$ cat src/rtl/ahb_sram_ctrl.sv
// ahb_sram_ctrl: AHB-Lite slave sequencing a single-port SRAM, with one wait state on write-then-read conflicts.
module ahb_sram_ctrl #(
  parameter int ADDR_W = 16
) (
  input  logic              CLK,
  input  logic              RST,
  input  logic              HSEL,
  input  logic [31:0]       HADDR,
  input  logic [1:0]        HTRANS,
  input  logic              HWRITE,
  input  logic [2:0]        HSIZE,
  input  logic [31:0]       HWDATA,
  input  logic              HREADY,
  output logic              HREADYOUT,
  output logic              HRESP,
  output logic [31:0]       HRDATA,
  output logic [ADDR_W-1:0] MEM_A,
  output logic [31:0]       MEM_D,
  output logic              MEM_CEN,
  output logic              MEM_WEN,
  output logic [3:0]        MEM_BWEN,
  input  logic [31:0]       MEM_Q
);
  localparam logic [2:0] IDLE = 3'd0, WRITE = 3'd1, READ = 3'd2, RWAIT = 3'd3, ERR1 = 3'd4, ERR2 = 3'd5;
  logic [2:0]        state_q, state_d;
  logic [ADDR_W-1:0] addr_q, addr_d;
  logic [3:0]        bwen_q, bwen_d;
  logic              accept, illegal, rd_now, wr_cyc, rw_cyc;
  logic [3:0]        lanes;
  logic              unused;
  assign unused  = ^{HADDR[31:ADDR_W+2], HTRANS[0]};
  assign accept  = HSEL & HREADY & HTRANS[1];
  assign illegal = (HSIZE > 3'd2) | (HSIZE == 3'd1 & HADDR[0]) | (HSIZE == 3'd2 & HADDR[1:0] != 2'b00);
  assign lanes   = HSIZE == 3'd0 ? ~(4'b0001 << HADDR[1:0]) :
                   HSIZE == 3'd1 ? (HADDR[1] ? 4'b0011 : 4'b1100) : 4'b0000;
  assign wr_cyc  = state_q == WRITE;
  assign rw_cyc  = state_q == RWAIT;
  // The SRAM port is busy with the previous write in WRITE, so a read accepted then is deferred to RWAIT.
  assign rd_now  = accept & ~illegal & ~HWRITE & ~wr_cyc & ~RST;
  always_comb begin
    state_d = IDLE;
    addr_d  = addr_q;
    bwen_d  = bwen_q;
    if (rw_cyc) state_d = READ;
    else if (state_q == ERR1) state_d = ERR2;
    else if (accept) begin
      if (illegal) state_d = ERR1;
      else if (HWRITE) begin
        state_d = WRITE;
        addr_d  = HADDR[ADDR_W+1:2];
        bwen_d  = lanes;
      end else if (wr_cyc) begin
        state_d = RWAIT;
        addr_d  = HADDR[ADDR_W+1:2];
      end else state_d = READ;
    end
  end
  always_ff @(posedge CLK or posedge RST) begin
    if (RST) begin
      state_q <= IDLE;
      addr_q  <= '0;
      bwen_q  <= '0;
    end else begin
      state_q <= state_d;
      addr_q  <= addr_d;
      bwen_q  <= bwen_d;
    end
  end
  assign MEM_CEN   = RST | ~(rd_now | wr_cyc | rw_cyc);
  assign MEM_WEN   = ~wr_cyc;
  assign MEM_A     = (wr_cyc | rw_cyc) ? addr_q : HADDR[ADDR_W+1:2];
  assign MEM_D     = HWDATA;
  assign MEM_BWEN  = wr_cyc ? bwen_q : (rd_now | rw_cyc) ? 4'b0000 : 4'hF;
  assign HREADYOUT = ~(rw_cyc | state_q == ERR1);
  assign HRESP     = state_q == ERR1 | state_q == ERR2;
  assign HRDATA    = state_q == READ ? MEM_Q : '0;
endmodule

$ cat config.mk
export PLATFORM = ihp-sg13g2
export DESIGN_NAME = ahb_sram_ctrl
export DESIGN_NICKNAME = d
export VERILOG_FILES = /design/src/rtl/ahb_sram_ctrl.sv
export SDC_FILE = /design/constraint.sdc
export NUM_CORES = 1
export LEC_CHECK = 0
export BUFFER_PORTS_ARGS = -buffer_cell sg13g2_buf_2
export CAP_MARGIN = 0
export CORE_ASPECT_RATIO = 1.1
export CORE_UTILIZATION = 35
export DETAILED_ROUTE_END_ITERATION = 6
export GPL_TIMING_DRIVEN = 0
export PLACE_DENSITY = 0.78
export SLEW_MARGIN = 25
export SYNTH_ARGS = -nofsm -noshare
export SYNTH_HDL_FRONTEND = slang
export SYNTH_SLANG_ARGS = --single-unit
$ cat constraint.sdc
create_clock -name CLK -period 2 [get_ports CLK]
set_input_delay 0.3 -clock CLK [delete_from_list [all_inputs] [get_ports CLK]]
set_output_delay 0.3 -clock CLK [all_outputs]
set_load 0.05 [all_outputs]
Yosys cells after proc, flatten, opt, wreduce, memory -nomap -nowiden:

Cells that the tools add are included.

* bitwise logic cells: 26
* mux-type cells: 15
* shift operators: 1
* $lt $le $gt $ge: 1
* eq/ne operators: 7
* reductions and logical operators: 5

Operator list (number)
* 16-bit two-way mux: 3
* 32-bit two-way mux: 1
* 4-bit two-way mux: 5
* 3-bit two-way mux: 4
* 5-bit AND reduction: 2
* 3-bit by 2-bit == test with 1-bit output, second input constant: 3
* 1-bit OR: 9
* 1-bit AND: 8
* 1-bit NOT: 8
* 3-bit by 1-bit == test with 1-bit output, second input constant: 2
* 3-bit == test, second input constant: 2
* 4-bit NOT: 1
* 2-bit nonzero test: 2
* 1-bit by 2-bit left shift with 4-bit output, first input constant: 1
* 3-bit by 2-bit > comparator with 1-bit output, second input constant: 1
* 3-bit logical NOT: 1
* 2-bit two-way mux: 1
* 1-bit two-way mux: 1

* input port bits: 106
* output and inout bits: 88
* logic and storage cells: 58
* bits in registers: 23

Depth between registers and ports, before layout:

Gate-level depths: netlist (run 1).

* word-level depth: 13
* depth in mapped cells: 5
* mapped depth without buffers: 4

Worst setup path after synthesis (run 1):

OpenSTA, ideal clock, no wires.

* path type: register to register
* start point: register state_q[2]
* end point: register bwen_q[0]
* path buffers: 0
* required time: 1.878 ns
* data arrival time: 1.448 ns
* stages on the path, launching flop included: 5
* setup slack: 0.430 ns
* library setup time: 0.122 ns
* period minus slack after synthesis: 1.570 ns
* path through: dfrbpq_1 nor2b_1 a22oi_1 nand4_1 mux2_1

* longest elaborated chain between the ends: 3
* elaborated cells on any way between the ends: 5
* those cells by class: eq/ne: 2; bitwise: 2; reduce/logical: 1

Ends and longest elaborated chain
* start, declared: RTL line 25 `logic [2:0] state_q, state_d;`
* start signal, assigned: RTL line 64 `state_q <= state_d;`
* 3-bit == test or 3-bit by 2-bit == test with 1-bit output (tied branches): RTL line 45, 37
* 1-bit NOT (no source line)
* 5-bit AND reduction (no source line) (*)
* end signal, assigned: RTL line 66 `bwen_q <= bwen_d;`
* end, declared: RTL line 27 `logic [3:0] bwen_q, bwen_d;`

Every way passes the cells marked *; elsewhere a longest branch is shown, timed or not.
A chain may end at the register's enable or synchronous reset.

Final worst setup path (run 1):

* start point: register state_q[2]
* end point: register addr_q[3]

* longest elaborated chain between the ends: 3
* elaborated cells on any way between the ends: 7
* those cells by class: eq/ne: 3; bitwise: 2; reduce/logical: 2

Ends and longest elaborated chain
* 3-bit by 1-bit == test with 1-bit output, or another cell as far along: RTL line 36 `assign wr_cyc = state_q == WRITE;`
* 2-bit nonzero test (no source line) or 1-bit NOT (tied branches)
* 5-bit AND reduction (no source line) (*)
* end signal, assigned: RTL line 65 `addr_q <= addr_d;`
* end, declared: RTL line 26 `logic [ADDR_W-1:0] addr_q, addr_d;`

Marked as above.

==> results of run 1 <==
## routing by layer
metal	up-vias	wire (µm)	part of all wire
Metal3	20	4443	0.49
Metal5	-	0	0
Metal2	693	4440	0.49
Metal4	0	200	0.022
Metal1	905	-	-
## synth_stat cells
| library cell | number |
|---|---|
| sg13g2_or2_1 | 3 |
| sg13g2_or3_1 | 1 |
| sg13g2_nand2b_1 | 3 |
| sg13g2_nor4_2 | 1 |
| sg13g2_a21oi_1 | 5 |
| sg13g2_mux2_2 | 6 |
| sg13g2_nor2b_1 | 2 |
| sg13g2_nand4_1 | 2 |
| sg13g2_o21ai_1 | 4 |
| sg13g2_inv_1 | 6 |
| sg13g2_nor2_1 | 2 |
| sg13g2_buf_1 | 37 |
| sg13g2_nor4_1 | 1 |
| sg13g2_a21o_1 | 2 |
| sg13g2_and2_1 | 32 |
| sg13g2_a22oi_1 | 3 |
| sg13g2_buf_8 | 1 |
| sg13g2_dfrbpq_1 | 23 |
| sg13g2_nand2_1 | 5 |
| sg13g2_nand3_1 | 3 |
| sg13g2_mux2_1 | 31 |
| sg13g2_a21o_2 | 1 |
| sg13g2_nor3_1 | 2 |
| sg13g2_and3_1 | 1 |
## cells in the final DEF, fill, tap and decap left out, types with 2 or more instances in the layout
cell type,netlist,final
sg13g2_a21o_1,2,2
sg13g2_a21oi_1,5,5
sg13g2_a22oi_1,3,3
sg13g2_and2_1,32,32
sg13g2_buf_1,37,47
sg13g2_buf_2,0,146
sg13g2_buf_4,0,5
sg13g2_dfrbpq_1,23,23
sg13g2_inv_1,6,7
sg13g2_mux2_1,31,31
sg13g2_mux2_2,6,6
sg13g2_nand2_1,5,5
sg13g2_nand2b_1,3,3
sg13g2_nand3_1,3,3
sg13g2_nand4_1,2,2
sg13g2_nor2_1,2,2
sg13g2_nor2b_1,2,2
sg13g2_nor3_1,2,2
sg13g2_o21ai_1,4,4
sg13g2_or2_1,3,3
## path summary, 6_finish.rpt
path / startpoint / end / slack (ns) / cells after the start
setup / recovery: state_q[2] / addr_q[3] / 0.26 / 6
hold / removal: HADDR[4] / addr_q[2] / 0.31 / 2
setup reg to reg: state_q[2] / addr_q[3] / 0.26 / 6
hold reg to reg: bwen_q[3] / bwen_q[3] / 0.32 / 1
max in group asynchronous: RST / addr_q[5] / 1.19 / 4
min in group asynchronous: RST / addr_q[6] / 0.50 / 3
## cell families (layout without fill, tap and decap cells)
| kind of cell | Yosys count | count (layout) |
|---|---|---|
| AO/OA/AOI/OAI | 15 | 15 |
| buffers and inverters | 44 | 206 |
| flip-flops | 23 | 23 |
| multiplexers | 37 | 37 |
| AND/OR/NAND/NOR | 58 | 58 |
## per-stage QoR
stage / total power (µW) / hold slack, ns / util / setup slack (ns)
after floorplan: 1539 / 0.2986 / - / 0.4301
after global placement: 1788 / 0.3077 / 0.5386 / 0.3621
after detailed placement: 1816 / 0.3095 / 0.5480 / 0.05989
after CTS: 2008 / 0.2978 / 0.5581 / 0.2300
after global routing: 2079 / 0.2991 / 0.5581 / 0.1127
final: 1992 / 0.3064 / 0.5581 / 0.2581
## cell type report
class | count | area [µm²] | share of cell area
Clock inverter | 1 | 5.443 | 0.001265
Inverter | 6 | 32.66 | 0.007592
Clock buffer | 5 | 72.58 | 0.01687
Multi-Input combinational cell | 110 | 1375 | 0.3197
Timing Repair Buffer | 156 | 1397 | 0.3248
Buffer | 38 | 292.1 | 0.06790
Sequential cell | 23 | 1127 | 0.2619
## power by group
| part | switching (µW) | internal [µW] |
|---|---|---|
| Clock | 96.9 | 93.6 |
| Combinational | 560 | 362 |
| Sequential | 52.6 | 827 |
| Total | 710 | 1280 |
## registers in the layout (all words and copies together), names as in the netlist
register and cells:
state_q 3, addr_q 16, bwen_q 4
==> flow_summary.rst, run 1 <==
.. list-table::
   :header-rows: 1

   * - Metric
     - Value
   * - Number of flip-flops and latches in the synthesized netlist
     - 23
   * - Fraction of layout instances using a drive strength above 1
     - 0.4720
   * - Total of max-cap violations
     - 0
   * - Unrepaired setup endpoints after global routing
     - no
   * - Antenna diode instance count
     - 0
   * - Total Routing Usage GR
     - 0.07461
   * - Highest cell delay on the worst timing path
     - 0.40 ns
   * - Dominant delay contributor by cell family on the critical path
     - simple AND/OR/NAND/NOR gates
   * - WL final
     - 9083 µm
   * - Worst-skew pair later-pin latency
     - 0.19 ns
   * - Number of instances in the synthesized netlist
     - 177
   * - Number of sinks on the clock net
     - 23
   * - Period utilisation layout
     - 0.8709
   * - Total grt overflow
     - 0
   * - Count of buffers inserted at the top-level ports
     - 146
   * - Starting DRC count in detailed routing
     - 81
   * - Biggest area contributors in the synthesized netlist
     - sg13g2_dfrbpq_1 (40%), sg13g2_mux2_1 (20%), sg13g2_and2_1 (10%)
   * - Average wire length per cell after detail routing
     - 26.79 µm
   * - Data required, critical path
     - roughly 2.1 ns
   * - Post-layout minimum cycle time
     - 1.742 ns
   * - Portion of the post-synthesis area used by sequential elements
     - 0.3986
   * - Tapcells inserted
     - 0
   * - GRT Metal2 Usage
     - 0.1759
   * - Number of levels in the clock H-tree
     - 2
   * - Vias per Instance
     - 4.773
   * - Remaining antenna violation count
     - 0
   * - Signal arrival time at the worst endpoint
     - approximately 1.8 ns
   * - Synthesis-to-layout area growth
     - 52.18%
   * - Endpoint class of the critical path
     - flop
   * - Iteration count of the initial detailed-routing pass
     - 4
   * - Leakage power
     - ~0.24 µW
   * - Wire length of the first global-routing pass
     - 12660 µm
   * - Total CTS buffers
     - 5
   * - Fraction of the mapped netlist area in simple logic gates
     - 0.1906
   * - Vias
     - 1618
   * - CP max stage cell
     - sg13g2_nor4_2
   * - Final number of max-transition violations
     - 0
   * - Unique cell type count in the Yosys netlist
     - 24
   * - Final setup violation count
     - 0
   * - Post-CTS Resized
     - 0
   * - Most frequent CP cell
     - sg13g2_mux2_1
   * - Post-placement cell count
     - 333
   * - Yosys synthesis warning count
     - 1
   * - Nets
     - approximately 450
   * - Die ar.
     - 15600 µm²
   * - HPWL after DPL
     - between 8000 and 9000 µm
   * - Number of endpoints with negative hold slack in the final report
     - 0
   * - Std-Cell Core Area
     - 7708 µm²
   * - Pin count of the biggest net entering global routing
     - 9
   * - Standard-cell row count
     - 24
   * - Number of antenna violations at the first check in global routing
     - 0
   * - Kind of start point of the critical path
     - flop
   * - Share of synthesized area spent on multiplexers
     - 0.2413
   * - Placer Congestion
     - 0.5516
   * - Parity-gate share of the synthesized area counting xor and xnor cells
     - 0
   * - Dominant combinational cell family by area after synthesis
     - multiplexers
   * - Worst ir drop on vdd
     - between 8 and 9 mV
   * - Metal3 Track Usage GR
     - 0.1245
   * - Initial Utilization
     - 0.3668
   * - Setup fix buffers added after clock tree synthesis
     - 0
   * - Achievable Freq
     - 0.5741 GHz
   * - Number of max-fanout violations in the final report
     - 0
   * - Area of the mapped netlist
     - around 2800 µm²
   * - Count of hold-fix buffers inserted at cts
     - 0
   * - FILL cells
     - between 400 and 500
   * - Clock tree buffer depth
     - 2
   * - Final worst clock skew
     - roughly 0.0016 ns
   * - Height of the chip
     - 129.3 µm
   * - Area leader, netlist
     - sg13g2_dfrbpq_1
   * - Number of global-route vias before repair
     - about 1700
   * - Placed standard-cell area
     - 4224 µm²
   * - Register clock-pin slew on the reported worst setup and hold paths
     - ~0.04 ns
   * - Post-route DRC violation count
     - 0
   * - Worst Path Buf+Inv
     - 2
   * - Result of the run
     - finished, final reports clean
   * - Cell chain of the critical path
     - nand2b_1 -> mux2_1 -> nor4_2 -> buf_8 -> buf_1 -> mux2_1
   * - Global routing usage on Metal4
     - 0.004321
   * - Clock root buffer
     - sg13g2_buf_4
   * - Horiz. Die Dim
     - approximately 120 µm
   * - Total nets after synthesis
     - 283
   * - CTS tree
     - done
   * - Grt peak-use layer
     - Metal2
   * - Final-layout setup total negative slack
     - 0 ns
   * - Ports placed on the boundary
     - 194
   * - Compound-Gate Fraction of Synth Area
     - 0.05452
   * - Post-synthesis average cell area
     - approximately 16 µm²
   * - Final instance area
     - 4302 µm²
   * - Area share of the largest cell type after synthesis
     - 0.3986
   * - PD cells
     - 463.1 nW/µm²
   * - Path category of the worst min-delay check
     - in2reg
   * - Worst slew margin relative to its limit
     - 0.8028
   * - Final non-filler cell total
     - about 340
   * - Slew at the pin with the worst max-slew slack
     - 0.4944 ns
   * - Setup Crit Path Kind
     - reg2reg
   * - Maximum fanout along the worst path
     - 8
No activity file was read; power rests on OpenSTA's default activity.
==> run 2, diff against run 1 <==
CORE_MARGIN = 24   (was not set)
CORE_UTILIZATION = 34   (was 35)
PLACE_DENSITY = 0.79   (was 0.78)
clock period = 1.4 ns   (was 2 ns; I/O delays follow)
==> flow_summary.rst, run 2 (synthesized netlist as in run 1, its figures left out) <==
.. list-table::
   :header-rows: 1

   * - Metric
     - Value
   * - Result of the run
     - finished, final reports clean (unchanged)
   * - Remaining antenna violation count
     - 0 (unchanged)
   * - CTS tree
     - done (unchanged)
   * - Wire length of the first global-routing pass
     - 13760 µm (was 12660 µm)
   * - Number of sinks on the clock net
     - 23 (unchanged)
   * - Setup Crit Path Kind
     - in2out (was reg2reg)
   * - Number of endpoints with negative hold slack in the final report
     - 0 (unchanged)
   * - Post-placement cell count
     - 333 (unchanged)
   * - Number of global-route vias before repair
     - 1736 (was 1748)
   * - Number of levels in the clock H-tree
     - 2 (unchanged)
   * - Iteration count of the initial detailed-routing pass
     - 4 (unchanged)
   * - Clock tree buffer depth
     - 2 (unchanged)
   * - Starting DRC count in detailed routing
     - 107 (was 81)
   * - Final non-filler cell total
     - 350 (was 339)
   * - Placed standard-cell area
     - 4231 µm² (was 4224 µm²)
   * - Tapcells inserted
     - 0 (unchanged)
   * - CP max stage cell
     - sg13g2_nor4_2 (unchanged)
   * - Worst slew margin relative to its limit
     - 0.8808 (was 0.8028)
   * - Total grt overflow
     - 0 (unchanged)
   * - Final number of max-transition violations
     - 0 (unchanged)
   * - Top Registers
     - addr_q x16, bwen_q x4, state_q x3 (unchanged)
   * - Synthesis-to-layout area growth
     - 59.88% (was 52.18%)
   * - PD cells
     - 657.2 nW/µm² (was 463.1 nW/µm²)
   * - Highest cell delay on the worst timing path
     - 0.21 ns (was 0.40 ns)
   * - Signal arrival time at the worst endpoint
     - 1.09 ns (was 1.81 ns)
   * - Register-to-Register Setup Slack
     - 0.14 ns (was 0.26 ns)
   * - Total of max-cap violations
     - 0 (unchanged)
   * - Horiz. Die Dim
     - 134.9 µm (was 120.7 µm)
   * - Fraction of layout instances using a drive strength above 1
     - 0.5029 (was 0.4720)
   * - HPWL after DPL
     - 9393 µm (was 8123 µm)
   * - Data required, critical path
     - 1.19 ns (was 2.07 ns)
   * - Final hold slack
     - 0.2144 ns (was 0.3064 ns)
   * - Reg with most FFs
     - addr_q (unchanged)
   * - Average wire length per cell after detail routing
     - 30.48 µm (was 26.79 µm)
   * - Standard-cell row count
     - 24 (unchanged)
   * - Worst ir drop on vdd
     - 3.882 mV (was 8.560 mV)
   * - Path category of the worst min-delay check
     - in2reg (unchanged)
   * - Final setup violation count
     - 0 (unchanged)
   * - Clock root buffer
     - sg13g2_buf_4 (unchanged)
   * - Total CTS buffers
     - 5 (unchanged)
   * - Cell chain of the critical path
     - buf_2 -> or3_1 -> a21o_2 -> nor4_2 -> o21ai_1 -> buf_2 (was nand2b_1 -> mux2_1 -> nor4_2 -> buf_8 -> buf_1 -> mux2_1)
   * - Kind of start point of the critical path
     - input pin (was flop)
   * - Achievable Freq
     - between 0.7 and 0.8 GHz
   * - Die ar.
     - 19380 µm² (was 15600 µm²)
   * - Number of antenna violations at the first check in global routing
     - 0 (unchanged)
   * - Placer Congestion
     - 0.6471 (was 0.5516)
   * - Maximum fanout along the worst path
     - 5 (was 8)
   * - Final instance area
     - 4520 µm² (was 4302 µm²)
   * - Slew at the pin with the worst max-slew slack
     - 0.2988 ns (was 0.4944 ns)
   * - Nets
     - 455 (was 446)
   * - Antenna diode instance count
     - 0 (unchanged)
   * - Unrepaired setup endpoints after global routing
     - no (unchanged)
   * - Commonest non-fill, non-tap cell in the layout
     - sg13g2_buf_2 (unchanged)
   * - Flip-flop count of the largest register, all copies and words added
     - 16 (unchanged)
   * - Height of the chip
     - 143.6 µm (was 129.3 µm)
   * - Total Routing Usage GR
     - 0.06768 (was 0.07461)
   * - Final-layout setup total negative slack
     - 0 ns (unchanged)
   * - Number of max-fanout violations in the final report
     - 0 (unchanged)
   * - Count of buffers inserted at the top-level ports
     - 146 (unchanged)
   * - Vias per Instance
     - 4.791 (was 4.773)
   * - Count of hold-fix buffers inserted at cts
     - 0 (unchanged)
   * - Pin count of the biggest net entering global routing
     - 9 (unchanged)
   * - Leakage power
     - 0.2414 µW (was 0.2388 µW)
   * - Initial Utilization
     - 0.3587 (was 0.3668)
   * - Most frequent cells in the layout
     - sg13g2_buf_2 (140), sg13g2_buf_1 (50), sg13g2_and2_1 (32) (was sg13g2_buf_2 (146), sg13g2_buf_1 (47), sg13g2_and2_1 (32))
   * - Endpoint class of the critical path
     - output port (was flop)
   * - Std-Cell Core Area
     - 7882 µm² (was 7708 µm²)
   * - Register clock-pin slew on the reported worst setup and hold paths
     - 0.04 ns (about the same)
   * - Most frequent CP cell
     - sg13g2_buf_2 (was sg13g2_mux2_1)
   * - Worst-skew pair later-pin latency
     - 0.19 ns (about the same)
   * - Post-layout minimum cycle time
     - 1.302 ns
   * - Utilization after layout
     - 0.5734 (was 0.5581)
   * - WL final
     - 10670 µm (was 9083 µm)
   * - Vias
     - 1677 (was 1618)
   * - Final worst clock skew
     - 0.003319 ns (was 0.001552 ns)
   * - Ports placed on the boundary
     - 194 (unchanged)
   * - Post-route DRC violation count
     - 0 (unchanged)
   * - Period utilisation layout
     - 0.9297
==> run 2: cell types whose count changed in the layout (fill, tap and decap cells not counted), moves of 2 or more <==
cell             previous run  this run
sg13g2_buf_2              146       140
sg13g2_dfrbpq_2             0         2
sg13g2_dfrbpq_1            23        21
sg13g2_nor2b_1              2         0
sg13g2_nor2b_2              0         2
sg13g2_buf_1               47        50
sg13g2_buf_4                5        18
==> run 2: path summary, 6_finish.rpt <==
path | from | to | cells after the start
setup / recovery | HADDR[1] | MEM_BWEN[2] | 6
hold / removal | HADDR[17] | addr_q[15] | 2
setup reg to reg | state_q[2] | addr_q[2] | 6
hold reg to reg | addr_q[15] | addr_q[15] | 1
max in group asynchronous | RST | addr_q[0] | 4
min in group asynchronous | RST | addr_q[5] | 3
==> run 2: worst max-delay path, delay by kind of cell <==
kind	cells	cell delay, ns
AND/OR/NAND/NOR	2	0.37
AO/OA/AOI/OAI	2	0.28
buffers and inverters	2	0.22
==> run 2: stage by stage <==
step	worst slack, ns	total power, µW
after global placement	-0.1709	2577
after floorplan	0.007539	2205
after CTS	0.009629	2967
after global routing	0.0001683	3100
after detailed placement	-0.3933	2616
final	0.09842	2970
==> run 2: layout make-up <==
type	count	area (µm²)
Inverter	6	32.66
Fill cell	450	3362
Multi-Input combinational cell	110	1410
Sequential cell	23	1130
Clock inverter	1	5.443
Clock buffer	7	87.09
Timing Repair Buffer	167	1573
Buffer	36	281.2
==> run 2: routing by layer <==
metal   routed length [µm]  track usage  share of wire  up-vias
Metal1                   -            -              -      929
Metal2                4958       0.1499           0.46      736
Metal3                5660       0.1235           0.53       12
Metal4                  49            0         0.0046        0
Metal5                   0            0              0        -
==> run 2: power breakdown <==
group | internal [µW] | switching [µW]
Combinational | 579 | 831
Clock | 150 | 148
Sequential | 1180 | 78.5
==> run 2: repair_timing <==
action,CTS,global route
setup buffers,4,7
pin swaps,2,2
gates resized for setup,12,16
endpoints found under the setup margin,49,50
==> run 3, diff against run 2 <==
CORE_MARGIN = not set   (was 24)
==> flow_summary.rst, run 3 (synthesized netlist as in run 1, its figures left out) <==
.. list-table::
   :header-rows: 1

   * - Metric
     - Value
   * - Result of the run
     - finished, final reports clean (unchanged)
   * - Combinational power share
     - 0.471 (was 0.475)
   * - Ports placed on the boundary
     - 194 (unchanged)
   * - Fin worst setup slack
     - 0.07929 ns (was 0.09842 ns)
   * - Tapcells inserted
     - 0 (unchanged)
   * - Register clock-pin slew on the reported worst setup and hold paths
     - 0.04 ns (about the same)
   * - CTS tree
     - done (unchanged)
   * - Clk network pwr share
     - 0.099 (was 0.100)
   * - Critical R2R Capture
     - addr_q[6] (was addr_q[2])
   * - Remaining antenna violation count
     - 0 (unchanged)
   * - Wire length of the first global-routing pass
     - 12860 µm (was 13760 µm)
   * - Number of endpoints with negative hold slack in the final report
     - 0 (unchanged)
   * - HP Start
     - HADDR[10] (was HADDR[17])
   * - Total CTS buffers
     - 5 (unchanged)
   * - Post-layout minimum cycle time
     - 1.321 ns (was 1.302 ns)
   * - Post-route DRC violation count
     - 0 (unchanged)
   * - Maximum fanout along the worst path
     - 8 (was 5)
   * - Most frequent cells in the layout
     - sg13g2_buf_2 (128), sg13g2_buf_1 (47), sg13g2_and2_1 (32) (was sg13g2_buf_2 (140), sg13g2_buf_1 (50), sg13g2_and2_1 (32))
   * - Cell chain of the critical path
     - nand2b_2 -> buf_2 -> buf_2 -> mux2_1 -> buf_2 (was buf_2 -> or3_1 -> a21o_2 -> nor4_2 -> o21ai_1 -> buf_2)
   * - Critical path startpoint
     - state_q[2] (was HADDR[1])
   * - Highest cell delay on the worst timing path
     - 0.22 ns (was 0.21 ns)
   * - Endpoint class of the critical path
     - output port (unchanged)
   * - Die ar.
     - 15930 µm² (was 19380 µm²)
   * - Average wire length per cell after detail routing
     - 26.72 µm (was 30.48 µm)
   * - Iteration count of the initial detailed-routing pass
     - 4 (unchanged)
   * - Total net switching power
     - 1036 µW (was 1057 µW)
   * - Standard-cell row count
     - 24 (unchanged)
   * - Height of the chip
     - 130.6 µm (was 143.6 µm)
   * - Most frequent CP cell
     - sg13g2_buf_2 (unchanged)
   * - Pin count of the biggest net entering global routing
     - 9 (unchanged)
   * - Period utilisation layout
     - 0.9434 (was 0.9297)
   * - Number of global-route vias before repair
     - 1734 (was 1736)
   * - Worst Setup Slack post-DPL
     - -0.4619 ns (was -0.3933 ns)
   * - Int Power
     - 1900 µW (was 1913 µW)
   * - Antenna diode instance count
     - 0 (unchanged)
   * - Vias per Instance
     - 4.774 (was 4.791)
   * - Number of max-fanout violations in the final report
     - 0 (unchanged)
   * - Final-layout setup total negative slack
     - 0 ns (unchanged)
   * - Placer Congestion
     - 0.5851 (was 0.6471)
   * - Min-Delay Endpoint
     - addr_q[8] (was addr_q[15])
   * - Number of antenna violations at the first check in global routing
     - 0 (unchanged)
   * - Path category of the worst min-delay check
     - in2reg (unchanged)
   * - CP max stage cell
     - sg13g2_dfrbpq_2 (was sg13g2_nor4_2)
   * - Total Routing Usage GR
     - 0.07415 (was 0.06768)
   * - Std-Cell Core Area
     - 7838 µm² (was 7882 µm²)
   * - Data required, critical path
     - 1.19 ns (about the same)
   * - Count of buffers inserted at the top-level ports
     - 146 (unchanged)
   * - Nets
     - 455 (unchanged)
   * - Signal arrival time at the worst endpoint
     - 1.11 ns (was 1.09 ns)
   * - Starting DRC count in detailed routing
     - 53 (was 107)
   * - FILL cells
     - 457 (was 450)
   * - Clock tree buffer depth
     - 2 (unchanged)
   * - Reg with most FFs
     - addr_q (unchanged)
   * - Register-to-Register Setup Slack
     - 0.15 ns (was 0.14 ns)
   * - Horiz. Die Dim
     - 121.9 µm (was 134.9 µm)
   * - Unrepaired setup endpoints after global routing
     - no (unchanged)
   * - Setup Crit Path Kind
     - reg2out (was in2out)
   * - Fraction of layout instances using a drive strength above 1
     - 0.5086 (was 0.5029)
   * - Achievable Freq
     - 0.7572 GHz (was 0.7683 GHz)
   * - Flip-flop count of the largest register, all copies and words added
     - 16 (unchanged)
   * - Kind of start point of the critical path
     - flop (was input pin)
   * - Number of levels in the clock H-tree
     - 2 (unchanged)
   * - Total of max-cap violations
     - 0 (unchanged)
   * - R2R depth
     - 6 (unchanged)
   * - Final instance area
     - 4639 µm² (was 4520 µm²)
   * - Seq pwr share
     - 0.430 (was 0.425)
   * - WL final
     - 9353 µm (was 10670 µm)
   * - Vias
     - 1671 (was 1677)
   * - Initial Utilization
     - 0.3606 (was 0.3587)
   * - Leakage power
     - 0.2329 µW (was 0.2414 µW)
   * - Final worst clock skew
     - 0.0009668 ns (was 0.003319 ns)
   * - Utilization after layout
     - 0.5919 (was 0.5734)
   * - HPWL after DPL
     - 8207 µm (was 9393 µm)
   * - Hold Crit Depth
     - 2 (unchanged)
   * - PD cells
     - 632.9 nW/µm² (was 657.2 nW/µm²)
   * - Top Registers
     - addr_q x16, bwen_q x4, state_q x3 (unchanged)
   * - Commonest non-fill, non-tap cell in the layout
     - sg13g2_buf_2 (unchanged)
   * - Final setup violation count
     - 0 (unchanged)
   * - Sw Ratio
     - 0.3529 (was 0.3558)
   * - Source of the worst register-to-register timing path
     - state_q[2] (unchanged)
   * - Worst slew margin relative to its limit
     - 0.8871 (was 0.8808)
   * - Worst ir drop on vdd
     - 5.241 mV (was 3.882 mV)
   * - Total grt overflow
     - 0 (unchanged)
   * - Final number of max-transition violations
     - 0 (unchanged)
   * - Worst-skew pair later-pin latency
     - 0.19 ns (about the same)
   * - Overall power of the completed layout
     - 2936 µW (was 2970 µW)
   * - Number of sinks on the clock net
     - 23 (unchanged)
   * - Placed standard-cell area
     - 4231 µm² (unchanged)
   * - Clock root buffer
     - sg13g2_buf_4 (unchanged)
   * - Synthesis-to-layout area growth
     - 64.12% (was 59.88%)
   * - Slew at the pin with the worst max-slew slack
     - 0.2832 ns (was 0.2988 ns)
==> run 3: cell type report <==
| cell class | count | area, µm² | share of cell area |
|---|---|---|---|
| multi-input cells | 110 | 1406 | 0.3031 |
| repair buffers | 166 | 1686 | 0.3633 |
| inverters | 6 | 32.66 | 0.007040 |
| clock buffers | 7 | 87.09 | 0.01877 |
| clock inverters | 1 | 5.443 | 0.001173 |
| plain buffers | 37 | 292.1 | 0.06296 |
| flip-flops and latches | 23 | 1130 | 0.2436 |
==> run 3: power groups by stage <==
stage	Combinational (µW)	Clock, µW	Sequential (µW)
6_report	1380	291	1260
5_1_grt	1470	322	1280
2_1_floorplan	958	0	1250
3_5_place_dp	1340	0	1270
3_3_place_gp	1310	0	1260
4_1_cts	1370	298	1260
==> run 3: worst max-delay path by stage <==
stage                 to  slack [ns]
6_report        MEM_A[3]        0.08
5_1_grt         MEM_A[7]      0.0006
4_1_cts         MEM_A[9]      0.0007
3_5_place_dp   addr_q[6]       -0.46
3_3_place_gp   addr_q[6]       -0.18
2_1_floorplan  bwen_q[0]       0.008
==> run 3: critical path: cells and delay by family (launching register included) <==
| kind | cells | cell delay, ns |
|---|---|---|
| buffers and inverters | 3 | 0.39 |
| AND/OR/NAND/NOR | 1 | 0.13 |
| flip-flops | 1 | 0.22 |
| multiplexers | 1 | 0.18 |
==> run 3: layer usage <==
metal,routed length (µm),track usage
Metal4,32,0
Metal2,5955,0.2048
Metal3,3365,0.1012
Metal5,0,0
==> run 3: what timing repair did <==
action | 4_1_cts | 5_1_grt
endpoints found under the setup margin | 55 | 53
hold buffers | 0 | 0
setup buffers | 2 | 8
resized for setup | 12 | 37
pin swaps | 2 | 2
==> run 3: per-stage QoR <==
stage / cells / hold WS, ns
6_report: 350 / 0.2173
3_3_place_gp: 323 / 0.3056
3_5_place_dp: 333 / 0.3106
2_1_floorplan: 177 / 0.2846
5_1_grt: 350 / 0.2057
4_1_cts: 343 / 0.2119
